**src/rtl/fifo_sync_param_if.sv**
```systemverilog
// Handshake bundle for fifo_sync_param: write side, read side, flush and status.
// The slave modport is the FIFO itself; the master modport is the producer/consumer side.
interface fifo_sync_param_if #(
  parameter int unsigned DATA_WIDTH = 8,
  parameter int unsigned ADDR_WIDTH = 4
);
  logic                  flush;
  logic                  wr_en;
  logic [DATA_WIDTH-1:0] wr_data;
  logic                  full;
  logic                  almost_full;
  logic                  wr_ovf;
  logic                  rd_en;
  logic [DATA_WIDTH-1:0] rd_data;
  logic                  rd_valid;
  logic                  empty;
  logic                  almost_empty;
  logic                  rd_udf;
  logic [ADDR_WIDTH:0]   count;

  modport master (
    output flush, wr_en, wr_data, rd_en,
    input  full, almost_full, wr_ovf, rd_data, rd_valid, empty, almost_empty, rd_udf, count
  );

  modport slave (
    input  flush, wr_en, wr_data, rd_en,
    output full, almost_full, wr_ovf, rd_data, rd_valid, empty, almost_empty, rd_udf, count
  );
endinterface

```
**src/rtl/fifo_sync_param.sv**
```systemverilog
// Single-clock FIFO with occupancy count, almost-full/empty thresholds, overflow/underflow
// pulses, synchronous flush and a standard (registered) or first-word-fall-through read port.
module fifo_sync_param #(
  parameter int unsigned DATA_WIDTH = 8,
  parameter int unsigned ADDR_WIDTH = 4,
  parameter int unsigned AF_LEVEL   = 2,
  parameter int unsigned AE_LEVEL   = 2,
  parameter int unsigned READ_MODE  = 0
) (
  input logic              clk,
  input logic              rst_n,
  fifo_sync_param_if.slave bus_io
);

  localparam int unsigned DEPTH = 2 ** ADDR_WIDTH;

  typedef logic [ADDR_WIDTH:0]   cnt_t;
  typedef logic [ADDR_WIDTH-1:0] ptr_t;

  localparam cnt_t CntFull = cnt_t'(DEPTH);
  localparam cnt_t CntAf   = cnt_t'(DEPTH - AF_LEVEL);
  localparam cnt_t CntAe   = cnt_t'(AE_LEVEL);
  localparam cnt_t CntOne  = cnt_t'(1);

  logic [DATA_WIDTH-1:0] mem_q [DEPTH];

  ptr_t wr_ptr_q, wr_ptr_d;
  ptr_t rd_ptr_q, rd_ptr_d;
  cnt_t count_q, count_d;
  logic wr_ovf_q, wr_ovf_d;
  logic rd_udf_q, rd_udf_d;

  logic full, empty;
  logic wr_acc, rd_acc;

  assign full  = (count_q == CntFull);
  assign empty = (count_q == '0);

  // Acceptance uses pre-edge flags; flush masks both sides and suppresses the error pulses.
  assign wr_acc = bus_io.wr_en & ~full & ~bus_io.flush;
  assign rd_acc = bus_io.rd_en & ~empty & ~bus_io.flush;

  always_comb begin
    wr_ptr_d = wr_ptr_q;
    rd_ptr_d = rd_ptr_q;
    count_d  = count_q;
    wr_ovf_d = bus_io.wr_en & full & ~bus_io.flush;
    rd_udf_d = bus_io.rd_en & empty & ~bus_io.flush;
    if (bus_io.flush) begin
      wr_ptr_d = '0;
      rd_ptr_d = '0;
      count_d  = '0;
    end else begin
      if (wr_acc) wr_ptr_d = wr_ptr_q + ptr_t'(1);
      if (rd_acc) rd_ptr_d = rd_ptr_q + ptr_t'(1);
      case ({wr_acc, rd_acc})
        2'b10:   count_d = count_q + CntOne;
        2'b01:   count_d = count_q - CntOne;
        default: count_d = count_q;
      endcase
    end
  end

  always_ff @(posedge clk or negedge rst_n) begin
    if (!rst_n) begin
      wr_ptr_q <= '0;
      rd_ptr_q <= '0;
      count_q  <= '0;
      wr_ovf_q <= 1'b0;
      rd_udf_q <= 1'b0;
    end else begin
      wr_ptr_q <= wr_ptr_d;
      rd_ptr_q <= rd_ptr_d;
      count_q  <= count_d;
      wr_ovf_q <= wr_ovf_d;
      rd_udf_q <= rd_udf_d;
    end
  end

  // Storage is deliberately left out of reset.
  always_ff @(posedge clk) begin
    if (wr_acc) mem_q[wr_ptr_q] <= bus_io.wr_data;
  end

  assign bus_io.count        = count_q;
  assign bus_io.full         = full;
  assign bus_io.empty        = empty;
  assign bus_io.almost_full  = (count_q >= CntAf);
  assign bus_io.almost_empty = (count_q <= CntAe);
  assign bus_io.wr_ovf       = wr_ovf_q;
  assign bus_io.rd_udf       = rd_udf_q;

  if (READ_MODE == 1) begin : g_fwft
    assign bus_io.rd_data  = mem_q[rd_ptr_q];
    assign bus_io.rd_valid = ~empty;
  end else begin : g_std
    logic [DATA_WIDTH-1:0] rd_data_q;
    logic                  rd_valid_q;

    always_ff @(posedge clk or negedge rst_n) begin
      if (!rst_n) begin
        rd_data_q  <= '0;
        rd_valid_q <= 1'b0;
      end else begin
        rd_valid_q <= rd_acc;
        if (rd_acc) rd_data_q <= mem_q[rd_ptr_q];
      end
    end

    assign bus_io.rd_data  = rd_data_q;
    assign bus_io.rd_valid = rd_valid_q;
  end

endmodule

```
**src/flat_wrapper.sv**
```systemverilog
// flat-port wrapper written by rule: the top's interface ports become plain ports
module fifo_sync_param_flat 
#(
  parameter int unsigned DATA_WIDTH = 8,
  parameter int unsigned ADDR_WIDTH = 4,
  parameter int unsigned AF_LEVEL   = 2,
  parameter int unsigned AE_LEVEL   = 2,
  parameter int unsigned READ_MODE  = 0
)
  (clk, rst_n, bus_io_flush, bus_io_wr_en, bus_io_wr_data, bus_io_rd_en, bus_io_full, bus_io_almost_full, bus_io_wr_ovf, bus_io_rd_data, bus_io_rd_valid, bus_io_empty, bus_io_almost_empty, bus_io_rd_udf, bus_io_count);
  fifo_sync_param_if #(.DATA_WIDTH(DATA_WIDTH), .ADDR_WIDTH(ADDR_WIDTH)) bus_io_i ();
  input logic clk;
  input logic rst_n;
  input wire logic [$bits(bus_io_i.flush)-1:0] bus_io_flush;
  input wire logic [$bits(bus_io_i.wr_en)-1:0] bus_io_wr_en;
  input wire logic [$bits(bus_io_i.wr_data)-1:0] bus_io_wr_data;
  input wire logic [$bits(bus_io_i.rd_en)-1:0] bus_io_rd_en;
  output wire logic [$bits(bus_io_i.full)-1:0] bus_io_full;
  output wire logic [$bits(bus_io_i.almost_full)-1:0] bus_io_almost_full;
  output wire logic [$bits(bus_io_i.wr_ovf)-1:0] bus_io_wr_ovf;
  output wire logic [$bits(bus_io_i.rd_data)-1:0] bus_io_rd_data;
  output wire logic [$bits(bus_io_i.rd_valid)-1:0] bus_io_rd_valid;
  output wire logic [$bits(bus_io_i.empty)-1:0] bus_io_empty;
  output wire logic [$bits(bus_io_i.almost_empty)-1:0] bus_io_almost_empty;
  output wire logic [$bits(bus_io_i.rd_udf)-1:0] bus_io_rd_udf;
  output wire logic [$bits(bus_io_i.count)-1:0] bus_io_count;
  assign bus_io_i.flush = bus_io_flush;
  assign bus_io_i.wr_en = bus_io_wr_en;
  assign bus_io_i.wr_data = bus_io_wr_data;
  assign bus_io_i.rd_en = bus_io_rd_en;
  assign bus_io_full = bus_io_i.full;
  assign bus_io_almost_full = bus_io_i.almost_full;
  assign bus_io_wr_ovf = bus_io_i.wr_ovf;
  assign bus_io_rd_data = bus_io_i.rd_data;
  assign bus_io_rd_valid = bus_io_i.rd_valid;
  assign bus_io_empty = bus_io_i.empty;
  assign bus_io_almost_empty = bus_io_i.almost_empty;
  assign bus_io_rd_udf = bus_io_i.rd_udf;
  assign bus_io_count = bus_io_i.count;
  fifo_sync_param #(.DATA_WIDTH(DATA_WIDTH), .ADDR_WIDTH(ADDR_WIDTH), .AF_LEVEL(AF_LEVEL), .AE_LEVEL(AE_LEVEL), .READ_MODE(READ_MODE)) u_core (.clk(clk), .rst_n(rst_n), .bus_io(bus_io_i));
endmodule
```
**config.mk**
```make
export PLATFORM = asap7
export DESIGN_NAME = fifo_sync_param_flat
export DESIGN_NICKNAME = d
export VERILOG_FILES = /design/src/rtl/fifo_sync_param_if.sv /design/src/rtl/fifo_sync_param.sv /design/src/flat_wrapper.sv
export SDC_FILE = /design/constraint.sdc
export NUM_CORES = 1
export LEC_CHECK = 0
export ABC_AREA = 1
export BUFFER_PORTS_ARGS = -buffer_cell BUFx4_ASAP7_75t_R
export CAP_MARGIN = 20
export CORE_MARGIN = 1
export CORE_UTILIZATION = 55
export CORNER = TC
export CTS_BUF_LIST = BUFx8_ASAP7_75t_R
export CTS_CLUSTER_DIAMETER = 25
export CTS_CLUSTER_SIZE = 20
export DETAILED_ROUTE_END_ITERATION = 8
export GPL_ROUTABILITY_DRIVEN = 0
export HOLD_SLACK_MARGIN = 8.0
export PLACE_DENSITY_LB_ADDON = 0.08
export SLEW_MARGIN = 15
export SYNTH_ARGS = -nofsm -noshare
export SYNTH_HDL_FRONTEND = slang
export SYNTH_SLANG_ARGS = --single-unit
```
**constraint.sdc**
```tcl
# times in ps, capacitances in fF
create_clock -name clk -period 670 [get_ports clk]
set_input_delay 33.5 -clock clk [delete_from_list [all_inputs] [get_ports clk]]
set_output_delay 33.5 -clock clk [all_outputs]
set_load 5 [all_outputs]
```
**asap7_excerpts/config.mk**
```make
# Some lines of asap7/config.mk
# The design's config.mk overrides what is set with ?=.
export DONT_USE_CELLS          = *x1p*_ASAP7* *xp*_ASAP7*
export DONT_USE_CELLS          += SDF* ICG*
export PLACE_DENSITY ?= 0.60
export MIN_ROUTING_LAYER       ?= M2
export MIN_CLK_ROUTING_LAYER   ?= M4
export MAX_ROUTING_LAYER       ?= M7
```
**asap7_excerpts/tech.lef**
```lef
# Some lines of asap7/lef/asap7_tech_1x_201209.lef
LAYER M2
  TYPE ROUTING ;
  DIRECTION HORIZONTAL ;
  WIDTH 0.018 ;
  PITCH 0.045 0.036 ;
END M2
LAYER M3
  TYPE ROUTING ;
  DIRECTION VERTICAL ;
  PITCH 0.036 ;
  WIDTH 0.018 ;
END M3
LAYER M4
  TYPE ROUTING ;
  DIRECTION HORIZONTAL ;
  PITCH 0.048 ;
  WIDTH 0.024 ;
END M4
LAYER M5
  TYPE ROUTING ;
  DIRECTION VERTICAL ;
  PITCH 0.048 ;
  WIDTH 0.024 ;
END M5
LAYER M6
  TYPE ROUTING ;
  DIRECTION HORIZONTAL ;
  PITCH 0.064 ;
  WIDTH 0.032 ;
END M6
LAYER M7
  TYPE ROUTING ;
  DIRECTION VERTICAL ;
  PITCH 0.064 ;
  WIDTH 0.032 ;
  TYPE ROUTING ;
  DIRECTION VERTICAL ;
END M7
# Some lines of asap7/lef/asap7sc7p5t_28_R_1x_220121a.lef
SITE asap7sc7p5t
  CLASS CORE ;
  SIZE 0.054 BY 0.270 ;
END asap7sc7p5t
```
**asap7_excerpts/setRC.tcl**
```tcl
# Some lines of asap7/setRC.tcl
# kohm/um and fF/um, for estimates until the routed wires are extracted.
set_layer_rc -layer M2 -resistance 4.62311E-02 -capacitance 1.84542E-01
set_layer_rc -layer M3 -resistance 3.63251E-02 -capacitance 1.53955E-01
set_layer_rc -layer M4 -resistance 2.03083E-02 -capacitance 1.89434E-01
set_layer_rc -layer M5 -resistance 1.93005E-02 -capacitance 1.71593E-01
set_layer_rc -layer M6 -resistance 1.18619E-02 -capacitance 1.76146E-01
set_layer_rc -layer M7 -resistance 1.25311E-02 -capacitance 1.47030E-01
set_wire_rc -signal -resistance 3.23151E-02 -capacitance 1.73323E-01
set_wire_rc -clock -resistance 5.13971E-02 -capacitance 1.44549E-01
```
**asap7_excerpts/cells.lib**
```liberty
/* Excerpt of the cell library that the flow read, with its values unchanged. Cells: for some kinds
   of gate, the type with the most total area after synthesis of run 1. Some cells of the worst
   setup path after synthesis of run 1 are included. Delay tables are given for some arcs of that
   path. All files have the units and conditions of the first. Other cells, attributes and tables
   are omitted. */
/* asap7/lib/NLDM/asap7sc7p5t_AO_RVT_TT_nldm_211120.lib.gz */
library (asap7sc7p5t_AO_RVT_TT_nldm_211120) {
  delay_model : table_lookup;
  capacitive_load_unit (1,ff);
  leakage_power_unit : "1pW";
  time_unit : "1ps";
  voltage_unit : "1V";
  nom_temperature : 25;
  nom_voltage : 0.7;
  operating_conditions (PVT_0P7V_25C) {
    process : 1;
    temperature : 25;
    voltage : 0.7;
  }
  lu_table_template (delay_template_7x7_x1) {
    variable_1 : input_net_transition;
    variable_2 : total_output_net_capacitance;
  }
  cell (AO21x1_ASAP7_75t_R) {
    area : 0.08748;
    leakage_power () {
      value : 121.333;
    }
    pin (Y) {
      direction : output;
      function : "(A1 * A2) + (B)";
      max_capacitance : 46.08;
      timing () {
        related_pin : "A1";
        timing_sense : positive_unate;
        timing_type : combinational;
        cell_rise (delay_template_7x7_x1) {
          index_1 ("5, 10, 20, 40, 80, 160, 320");
          index_2 ("0.72, 1.44, 2.88, 5.76, 11.52, 23.04, 46.08");
          values ( \
            "16.8285, 20.1315, 26.1334, 37.6339, 60.389, 105.778, 196.485", \
            "17.9467, 21.2481, 27.2445, 38.7606, 61.5235, 106.916, 197.625", \
            "20.0007, 23.3056, 29.3142, 40.8346, 63.5969, 109.003, 199.711", \
            "23.2077, 26.5691, 32.6803, 44.2963, 67.0603, 112.454, 203.159", \
            "27.6701, 31.1322, 37.3384, 48.9916, 71.9463, 117.421, 208.067", \
            "33.8529, 37.4959, 43.7867, 55.4541, 78.312, 123.786, 214.718", \
            "41.1991, 45.2158, 51.8244, 63.7068, 86.6787, 131.555, 222.424" \
          );
        }
      }
    }
    pin (A1) {
      direction : input;
      capacitance : 0.556025;
    }
    pin (A2) {
      direction : input;
      capacitance : 0.57002;
    }
    pin (B) {
      direction : input;
      capacitance : 0.570737;
    }
  }
}
/* asap7/lib/NLDM/asap7sc7p5t_OA_RVT_TT_nldm_211120.lib.gz */
library (asap7sc7p5t_OA_RVT_TT_nldm_211120) {
  cell (OAI21x1_ASAP7_75t_R) {
    area : 0.11664;
    leakage_power () {
      value : 140.085;
    }
    pin (Y) {
      direction : output;
      function : "(!A1 * !A2) + (!B)";
      max_capacitance : 46.08;
    }
    pin (A1) {
      direction : input;
      capacitance : 1.1124;
    }
    pin (A2) {
      direction : input;
      capacitance : 0.952497;
    }
    pin (B) {
      direction : input;
      capacitance : 1.25069;
    }
  }
}
/* asap7/lib/NLDM/asap7sc7p5t_SEQ_RVT_TT_nldm_220123.lib */
library (asap7sc7p5t_SEQ_RVT_TT_nldm_220123) {
  cell (DFFHQNx1_ASAP7_75t_R) {
    area : 0.2916;
    leakage_power () {
      value : 229.737;
    }
    pin (QN) {
      direction : output;
      function : "IQN";
      max_capacitance : 46.08;
    }
    pin (CLK) {
      direction : input;
      capacitance : 0.474736;
    }
    pin (D) {
      direction : input;
      capacitance : 0.558822;
    }
    ff (IQN,IQNN) {
      clocked_on : "CLK";
      next_state : "!D";
    }
  }
}
/* asap7/lib/NLDM/asap7sc7p5t_SIMPLE_RVT_TT_nldm_211120.lib.gz */
library (asap7sc7p5t_SIMPLE_RVT_TT_nldm_211120) {
  lu_table_template (delay_template_7x7_x1) {
    variable_1 : input_net_transition;
    variable_2 : total_output_net_capacitance;
  }
  cell (NAND2x1_ASAP7_75t_R) {
    area : 0.08748;
    leakage_power () {
      value : 91.2355;
    }
    pin (Y) {
      direction : output;
      function : "(!A) + (!B)";
      max_capacitance : 46.08;
    }
    pin (A) {
      direction : input;
      capacitance : 0.990183;
    }
    pin (B) {
      direction : input;
      capacitance : 0.990331;
    }
  }
  cell (NAND3x1_ASAP7_75t_R) {
    area : 0.16038;
    pin (Y) {
      direction : output;
      function : "(!A) + (!B) + (!C)";
      max_capacitance : 46.08;
      timing () {
        related_pin : "A";
        timing_sense : negative_unate;
        timing_type : combinational;
        cell_rise (delay_template_7x7_x1) {
          index_1 ("5, 10, 20, 40, 80, 160, 320");
          index_2 ("0.72, 1.44, 2.88, 5.76, 11.52, 23.04, 46.08");
          values ( \
            "9.71966, 12.912, 18.8652, 30.5001, 53.3119, 98.8595, 189.72", \
            "11.3583, 14.5689, 20.5383, 32.164, 55.0743, 100.603, 191.537", \
            "14.7133, 18.0417, 23.9237, 35.6687, 58.6012, 104.261, 195.142", \
            "19.5648, 24.0707, 31.2752, 42.906, 65.9822, 111.641, 202.353", \
            "26.5567, 32.7135, 42.4809, 57.1738, 81.1488, 126.105, 217.32", \
            "37.1159, 45.3909, 58.5854, 78.8915, 109.682, 156.915, 247.111", \
            "53.4561, 64.2984, 82.1594, 109.106, 151.982, 214.241, 308.337" \
          );
        }
      }
    }
    pin (A) {
      direction : input;
      capacitance : 1.29358;
    }
    pin (B) {
      direction : input;
      capacitance : 1.26033;
    }
    pin (C) {
      direction : input;
      capacitance : 1.208;
    }
  }
}
```
The excerpt's cells in the synthesized netlist of run 1

Cells by type:

| cell type                     | number | area (µm²) |
|---|---|---|
| DFFHQNx1                      | 128    | 37.325 |
| AO21x1                        | 182    | 15.921 |
| OAI21x1                       | 103    | 12.014 |
| NAND2x1                       | 43     | 3.762 |
| NAND3x1                       | 12     | 1.925 |
| types not in the excerpt (25) | 370    | 42.690 |
| total                         | 838    | 113.637 |

Worst setup path after synthesis of run 1, arc by arc

No wires, ideal clock.

Kind: reg-to-reg
Launch clock arrival: 0.0 ps

Arc by arc:

| cell type   | arc     | transitions | input slew (ps) | fanout | load (fF) | cell delay (ps) |
|---|---|---|---|---|---|---|
| DFFASRHQNx1 | CLK->QN | rise->rise  | 0.0             | 4      | 6.04      | 78.6 |
| INVx4       | A->Y    | rise->fall  | 65.6            | 6      | 9.87      | 27.2 |
| NAND3x1     | A->Y    | fall->rise  | 31.0            | 2      | 1.97      | 23.8 |
| OAI21x1     | A2->Y   | rise->fall  | 36.2            | 4      | 5.50      | 29.2 |
| NAND2x2     | A->Y    | fall->rise  | 41.2            | 10     | 8.92      | 38.9 |
| INVx1       | A->Y    | rise->fall  | 50.5            | 1      | 1.49      | 19.7 |
| FAx1        | CI->CON | fall->rise  | 21.7            | 2      | 2.11      | 34.9 |
| FAx1        | CI->CON | rise->fall  | 65.3            | 1      | 0.96      | 31.3 |
| XOR2x2      | B->Y    | fall->fall  | 37.5            | 1      | 0.96      | 33.4 |
| XOR2x2      | B->Y    | fall->rise  | 11.4            | 1      | 0.56      | 32.4 |
| AO21x1      | A1->Y   | rise->rise  | 9.7             | 1      | 0.56      | 17.1 |

Data arrival time: 366.4 ps
Data required time: 650.5 ps
Setup slack: 284.0 ps

==> impl_metrics.ini, run 1 <==
[placed_design]
portBuffers = 32
post-place-ws_ps = 230.4
detailed_place_hpwl_mm = 1.571

[die]
die_width_um = 16.37
core_area_um2 = 200.9
floorplan.initialDensity_pct = 56.56
fp.dieArea_um2 = 268.1
die_height_um = 16.37
row_count = 52
num_io_pins = 33

[timing]
rsz_0062_raised_after_global_routing = false
final_max_slew_viol_count = 0
worst_slew_margin_relative_to_its_limit_pct = 20.24
max_freq_mhz = 2249
tightestPinTransition_ps = 255.2
hold_slack_ps = 18.13
finalSetupViolCount = 0
finalCriticalPeriod_ps = 444.7
tns_ps = 0
post-route-worst-setup-slack_ps = 225.3
clock-skew-final_ps = 7.253
finalCritPeriodShare_pct = 66.38
timing.final.hold_violations = 0

[power]
switching_share_pct = 37.55
comb_power_share_pct = 42.8
internal_dissipation_w = 0.0006398
p_per_area_nw_per_um2 = 8515
sequentialPowerShare_pct = 36.9
p_switching_w = 0.0003848
vdd_drop_max_mv = 3.241
clockPowerShare_pct = 20.4
power_leakage_nw = 108.0

[synth]
post_synth_instance_area_um2 = 113.6
synthArstFlopShare_pct = 15.79
ys.warnings.count = 1
yosys_register_bits = 152
synthesis.area_per_instance_um2 = 0.1356
yosys-top-cells-area = DFFHQNx1, AO21x1, OAI21x1
synth_largest_type_area_fraction_pct = 32.85
yosys.cell_count.top_type = AO21x1
syn_inst = 838
yosys.cell_types.count = 30
synth_top_cells_by_count = AO21x1, DFFHQNx1, OAI21x1
synth_sequential_area_ratio_pct = 40.85
yosys.area.top_type = DFFHQNx1
synth_flop_cell = DFFHQNx1

[clocking]
tritoncts.num_buffers = 17
clockBufferDepth = 2
worstSkewPairLatency_ps = 67
tritoncts = done
clk_pin_slew_ps = 18
cts-resized-gates = 0
hold_buffers = 11
postCtsSetupBuffers = 0
cts_max_level = 4
clock_sink_count = 152
cts_root_buffer = BUFx8

[route]
wire_length_reported_by_the_detailed_router_mm = 2.338
detailedRoute.firstPassIterationCount = 3
route.m3.wl_mm = 1.213
routed_wire_length_per_instance_um = 2.371
post-route-drc-count = 0
total_m4_wirelength_after_detailed_routing_um = 213
routed_via_density = 7.764
maxUsedRoutingLayer = M5
vias = 7655
drt.antenna.violating_nets = 0
sum_of_routed_wire_segments_on_m2_um = 875
initialDrtViolationCount = 210

[grt]
number_of_global_route_vias_before_repair = 7041
global_route_usage_sum_pct = 10.96
grt_first_pass_wirelength_mm = 3.703
grt_max_degree = 64
grt_overflow_total = 0

[status]
run_status = complete, no violations

[setup_path]
buffers_plus_inverters_on_the_worst_setup_path = 3
worst_path_class_setup = flip-flop to flip-flop
crit_path_end_kind = flip-flop
cell_breakdown_of_the_critical_path = NAND3x1 > OAI21x1 > BUFx3 > INVx2 > NAND2x2 > INVx1 > FAx1 > FAx1 > XOR2x2 > XOR2x2 > AO21x1
cpPeakStageDelay_ps = 89
path_delay_family = buffers and inverters
critPathMaxFanout = 21
cp.required_ps = 718
critical-path-slowest-cell = DFFASRHQNx1
start_kind = flip-flop
cp.arrival_ps = 493

[min_path]
timing.hold.worst.class = input pin to flip-flop

[cells_and_area]
multi_input_area_um2 = 57.93
layout.nets = 885
post_route_cells_drive_above_1_share_pct = 25.40
syn2layout_area_growth_pct = 5.889
num-fill-cells = 1062
seq_area_um2 = 46.42
n_antenna_cell = 0

[job]
number_of_maximum_capacitance_constraint_violations = 0
-- power by group through the flow --
stage	clock network, W	registers, W	logic (W)
after floorplan	0	0.000381	0.000379
after global placement	0	0.000386	0.000432
after detailed placement	0	0.000387	0.000437
after CTS	0.000209	0.000378	0.000439
after global routing	0.000216	0.000381	0.000458
final	0.000209	0.000378	0.000438
-- layout make-up --
cell class / instances / area share [%]
Timing Repair Buffer: 55 / 4.495
Clock inverter: 12 / 0.8118
Sequential cell: 152 / 38.58
Clock buffer: 19 / 2.763
Inverter: 47 / 1.818
Tap cell: 104 / 2.520
Multi-Input combinational cell: 573 / 48.14
Tie cell: 24 / 0.8724
-- cell families (layout without fill, tap and decap cells) --
kind of cell,Yosys count,count (layout),synth area share [%]
xor+xnor,4,4,0.5645
buf+inv,112,133,8.134
fa+ha+maj,2,2,0.3593
other cells,1,24,0.03849
compound gates,408,408,36.16
flops,152,152,40.85
simple gates,159,159,13.90
-- path summary, 6_finish.rpt --
kind                                       endpoint              startpoint  slack (ps)  depth (start not counted)
setup / recovery             u_core.bus_io.count[3]  u_core.bus_io.count[2]         225                         11
hold / removal                  u_core.mem_q[15][5]       bus_io_wr_data[5]          18                          3
setup reg to reg             u_core.bus_io.count[3]  u_core.bus_io.count[2]         225                         11
hold reg to reg                 u_core.mem_q[14][6]     u_core.mem_q[14][6]          61                          2
max in group asynchronous        u_core.wr_ptr_q[2]                   rst_n         619                          3
min in group asynchronous  u_core.bus_io.rd_data[6]                   rst_n          22                          3
-- sequential cells by signal, indices dropped and copies added, names as in the netlist --
name / flops
u_core.wr_ptr_q: 4
u_core.bus_io.rd_data: 8
u_core.bus_io.rd_udf: 1
u_core.bus_io.wr_ovf: 1
u_core.bus_io.count: 5
u_core.rd_ptr_q: 4
u_core.mem_q: 128
u_core.bus_io.rd_valid: 1
-- worst min-delay path, stage by stage --
cell and delay (ps):
BUFx2 15, BUFx4 25, AO21x1 21
-- cells in the final DEF (no fill, tap or decap), types with 25 or more instances in the layout --
cell type,netlist,layout
AND2x2,29,29
AO21x1,182,182
AO21x2,60,60
AOI21x1,35,35
BUFx4,0,32
DFFHQNx1,128,128
INVx1,42,43
NAND2x1,43,43
OAI21x1,103,103
OR3x1,25,25
-- layer usage --
metal,up-vias,track usage (%)
M1,2912,-
M2,4299,25.20
M3,404,23.22
M4,40,2.923
M5,0,1.793
M6,0,0
M7,-,0
-- stage by stage --
step	std cells	utilization (%)	area, um^2	total power [W]
finish	986	59.89	120.3	0.001025
global route	986	59.89	120.3	0.001055
CTS	984	59.75	120.0	0.001026
detailed placement	942	57.21	114.9	0.0008241
global placement	940	57.03	114.6	0.0008183
floorplan	861	-	114.6	0.0007600
Note: power is estimated with default switching activity, not from simulation.
==> run 2: changes to the inputs <==
clock period = 370 ps   (was 670 ps; I/O delays follow)
==> impl_metrics.ini, run 2 (same netlist as run 1, synthesis figures left out) <==
[route]
post-route-drc-count = 0
total_m4_wirelength_after_detailed_routing_um = 197
routed_via_density = 7.545
initialDrtViolationCount = 176
vias = 7628
drt.antenna.violating_nets = 0
route.m3.wl_mm = 1.249
wire_length_reported_by_the_detailed_router_mm = 2.358
sum_of_routed_wire_segments_on_m2_um = 883
detailedRoute.firstPassIterationCount = 4
routed_wire_length_per_instance_um = 2.332

[timing]
clock-skew-final_ps = 4.733
finalCriticalPeriod_ps = 355.7
finalSetupViolCount = 0
tightestPinTransition_ps = 192.4
final_max_slew_viol_count = 0
rsz_0062_raised_after_global_routing = false
max_freq_mhz = 2811
hold_slack_ps = 8.988
tns_ps = 0
finalCritPeriodShare_pct = 96.13
worst_slew_margin_relative_to_its_limit_pct = 39.87
timing.final.hold_violations = 0

[clocking]
cts_max_level = 4
clockBufferDepth = 2
clk_pin_slew_ps = 18
worstSkewPairLatency_ps = 64
cts_root_buffer = BUFx8
tritoncts.num_buffers = 17
clock_sink_count = 152
tritoncts = done

[setup_path]
worst_path_class_setup = flip-flop to flip-flop
cp.required_ps = 418
start_kind = flip-flop
cell_breakdown_of_the_critical_path = NAND2x2 > OAI21x1 > NAND2x2 > INVx2 > FAx1 > FAx1 > XOR2x2 > XOR2x2 > AO21x1
crit_path_end_kind = flip-flop
cp.arrival_ps = 404
buffers_plus_inverters_on_the_worst_setup_path = 1
critPathMaxFanout = 5
critical-path-slowest-cell = DFFASRHQNx1
path_delay_family = flip-flops
cpPeakStageDelay_ps = 84

[cells_and_area]
layout_commonest_cell = AO21x1
registers.top_by_ff_count = u_core.mem_q
layout.nets = 909
top_library_cells_by_usage_in_the_layout_fill_and_taps_aside = AO21x1, DFFHQNx1, OAI21x1, AO21x2, NAND2x1
post_route_cells_drive_above_1_share_pct = 27.89
n_antenna_cell = 0
stdcell_area_um2 = 122.2
final_util_pct = 60.84
syn2layout_area_growth_pct = 7.570
largest_reg_flops = 128

[power]
finalPower_w = 0.001856
p_per_area_nw_per_um2 = 15190
vdd_drop_max_mv = 6.780
power_leakage_nw = 110.6

[placed_design]
placedInstanceArea_um2 = 115.9
portBuffers = 32
detailed_place_hpwl_mm = 1.550

[die]
die_width_um = 16.37
num_io_pins = 33
row_count = 52
fp.dieArea_um2 = 268.1
die_height_um = 16.37
core_area_um2 = 200.9
floorplan.initialDensity_pct = 56.56

[grt]
global_route_usage_sum_pct = 11.07
grt_overflow_total = 0
grt_max_degree = 64
grt_first_pass_wirelength_mm = 3.743
number_of_global_route_vias_before_repair = 7284

[job]
number_of_maximum_capacitance_constraint_violations = 0

[min_path]
timing.hold.worst.class = input pin to asynchronous set/reset pin

[status]
run_status = complete, no violations
[run 2: cell types whose count changed in the layout (fill, tap and decap cells not counted), sizes merged]
cell and change:
BUF +23, INV +2
[run 2: through the flow]
stage | cells | setup slack, ps
finish | 1011 | 14.31
global route | 1011 | 3.081
CTS | 1006 | 7.105
detailed placement | 952 | 7.443
global placement | 952 | 16.58
floorplan | 861 | -6.373
[run 2: power by group]
group	internal [W]	leakage, nW	switching (W)
Combinational	0.000359	73.6	0.000455
Sequential	0.000624	31.7	0.0000524
Clock	0.000178	5.37	0.000187
Total	0.00116	111	0.000694
[run 2: final cells by class]
cell class              instances  area, um^2
fillers                      1061       78.67
multi-input cells             573       58.06
flip-flops and latches        152       46.42
repair buffers                 79       7.290
clock buffers                  18       3.149
well taps                     104       3.033
inverters                      47       2.216
tie cells                      24       1.050
clock inverters                14       1.021
[run 2: tightest hold or removal path, stage by stage]
cell	delay, ps
BUFx2	13
BUFx4	21
BUFx2	55
[run 2: final timing paths]
check / startpoint / end / slack (ps) / cells after the start
max in group asynchronous: rst_n / u_core.bus_io.rd_data[7] / 334 / 3
hold reg to reg: u_core.mem_q[14][1] / u_core.mem_q[14][1] / 61 / 2
min in group clk: bus_io_wr_en / u_core.bus_io.wr_ovf / 11 / 4
hold / removal: rst_n / u_core.rd_ptr_q[0] / 9 / 3
setup reg to reg: u_core.bus_io.count[2] / u_core.bus_io.count[3] / 14 / 9
setup / recovery: u_core.bus_io.count[2] / u_core.bus_io.count[3] / 14 / 9
[run 2: per-layer routing]
metal / up-vias / track usage, % / share of wire [%]
M2: 4260 / 25.22 / 37
M1: 2961 / - / -
M7: - / 0 / 0
M5: 0 / 1.701 / 1.2
M4: 34 / 2.362 / 8.4
M3: 373 / 24.16 / 53
M6: 0 / 0 / 0
[run 2: what timing repair did]
item | in CTS | in global routing
endpoints found under the hold margin | 50 | 0
hold buffers | 22 | 0
gates resized for setup | 0 | 0
endpoints found under the setup margin | 0 | 10
setup buffers | 0 | 5
==> run 3: changes to the inputs <==
CELL_PAD_IN_SITES_DETAIL_PLACEMENT = 1   (was unset)
CELL_PAD_IN_SITES_GLOBAL_PLACEMENT = 1   (was unset)
CORE_UTILIZATION = 47   (was 55)
==> impl_metrics.ini, run 3 (same netlist as run 1, synthesis figures left out) <==
[timing]
final_max_slew_viol_count = 0
tns_ps = 0
finalCriticalPeriod_ps = 356.1
rsz_0062_raised_after_global_routing = false
finalSetupViolCount = 0
hold_slack_ps = 12.53
tightestPinTransition_ps = 204.5
finalCritPeriodShare_pct = 96.25
clock-skew-final_ps = 5.429
timing.final.hold_violations = 0
max_freq_mhz = 2808
worst_slew_margin_relative_to_its_limit_pct = 36.09

[setup_path]
crit_path_end_kind = flip-flop
critPathMaxFanout = 6
start_kind = flip-flop
cp.arrival_ps = 405
cp.required_ps = 419
r2r_cells = 10
setup_slack_of_the_worst_register_to_register_path_ps = 14
worst_path_class_setup = flip-flop to flip-flop

[cells_and_area]
syn2layout_area_growth_pct = 8.532
top_library_cells_by_usage_in_the_layout_fill_and_taps_aside = AO21x1, DFFHQNx1, OAI21x1, AO21x2, NAND2x1
layout.nets = 915
post_route_cells_drive_above_1_share_pct = 28.40
n_antenna_cell = 0
layout_commonest_cell = AO21x1
num-fill-cells = 1585
largest_reg_flops = 128
registers.top_by_ff_count = u_core.mem_q

[die]
row_count = 57
core_area_um2 = 238.5
floorplan.initialDensity_pct = 47.64
die_height_um = 17.55
fp.dieArea_um2 = 308.0
num_io_pins = 33
die_width_um = 17.55

[clocking]
cts_root_buffer = BUFx8
clock_sink_count = 152
cts_max_level = 4
tritoncts.num_buffers = 17
tritoncts = done
clk_pin_slew_ps = 19
worstSkewPairLatency_ps = 65
cts-resized-gates = 0
clockBufferDepth = 2

[grt]
grt_util_m3_pct = 22.52
grt_overflow_total = 0
grt_first_pass_wirelength_mm = 4.077
grtUsagem2_pct = 25.18
grt_max_degree = 53
global_route_usage_sum_pct = 10.60
groute.layer.m4.usage_pct = 1.912
number_of_global_route_vias_before_repair = 7536
grt.busiest_layer = M2

[route]
vias = 7789
post-route-drc-count = 0
detailedRoute.firstPassIterationCount = 3
drt.antenna.violating_nets = 0
initialDrtViolationCount = 105
routed_via_density = 7.592
wire_length_reported_by_the_detailed_router_mm = 2.631
routed_wire_length_per_instance_um = 2.564

[job]
number_of_maximum_capacitance_constraint_violations = 0

[min_path]
hold_depth = 4
timing.hold.worst.class = input pin to flip-flop

[placed_design]
portBuffers = 32
detailed_place_hpwl_mm = 1.755

[power]
p_per_area_nw_per_um2 = 15350
power_leakage_nw = 112.0
vdd_drop_max_mv = 6.035

[status]
run_status = complete, no violations
==> run 3: cell count changes in the layout (fill, tap and decap cells not counted), sizes merged <==
cell and change:
BUF +8, INV -3
==> run 3: final timing paths <==
check / from / end
hold reg to reg: u_core.mem_q[14][5] / u_core.mem_q[14][5]
max in group asynchronous: rst_n / u_core.wr_ptr_q[3]
setup / recovery: u_core.bus_io.count[4] / u_core.bus_io.count[3]
min in group asynchronous: rst_n / u_core.bus_io.rd_udf
setup reg to reg: u_core.bus_io.count[4] / u_core.bus_io.count[3]
hold / removal: bus_io_wr_en / u_core.bus_io.wr_ovf
==> run 3: timing repair <==
| action | 4_1_cts | 5_1_grt |
|---|---|---|
| hold buffers | 22 | 1 |
| hold endpoints to repair | 50 | 1 |
| setup buffers | 0 | 7 |
| endpoints found under the setup margin | 0 | 26 |
==> run 3: routing by layer <==
metal / wire [um] / vias up / share of wire (%)
M7: 0 / - / 0
M6: 0 / 0 / 0
M5: 35 / 0 / 1.3
M4: 146 / 36 / 5.5
M3: 1365 / 292 / 52
M2: 1083 / 4490 / 41
M1: - / 2971 / -
==> run 3: worst max-delay path: stages (launching register included) <==
cell         delay (ps)
DFFASRHQNx1          81
INVx4                23
NAND3x2              19
OAI21x1              30
NAND2x2              22
INVx2                10
FAx1                 37
FAx1                 31
XOR2x2               34
XOR2x2               33
AO21x1               18
==> run 3: per-stage QoR <==
step                std cells  util [%]  worst slack (ps)  area (um^2)  power (W)
detailed placement        965     48.88             4.651        116.6   0.001508
global route             1026     51.71            0.8201        123.3   0.001952
global placement          965     48.88             14.32        116.6   0.001495
CTS                      1018     51.40             3.686        122.6   0.001883
finish                   1026     51.71             13.89        123.3   0.001893
floorplan                 861         -            -6.373        114.8   0.001379
==> run 3: cell type report <==
type / instances / area, um^2 / share of cell area, %
clock buffer: 20 / 3.499 / 2.837
clock inverter: 11 / 0.9040 / 0.7329
sequential: 152 / 46.42 / 37.64
timing repair buffer: 85 / 7.859 / 6.372
inverter: 47 / 2.216 / 1.797
tie: 24 / 1.050 / 0.8512
multi-input combinational: 573 / 58.06 / 47.07
tap: 114 / 3.324 / 2.695
==> run 3: power breakdown <==
part	internal, W	switching [W]
Combinational	0.000366	0.000461
Clock	0.000196	0.000189
Sequential	0.000624	0.0000570
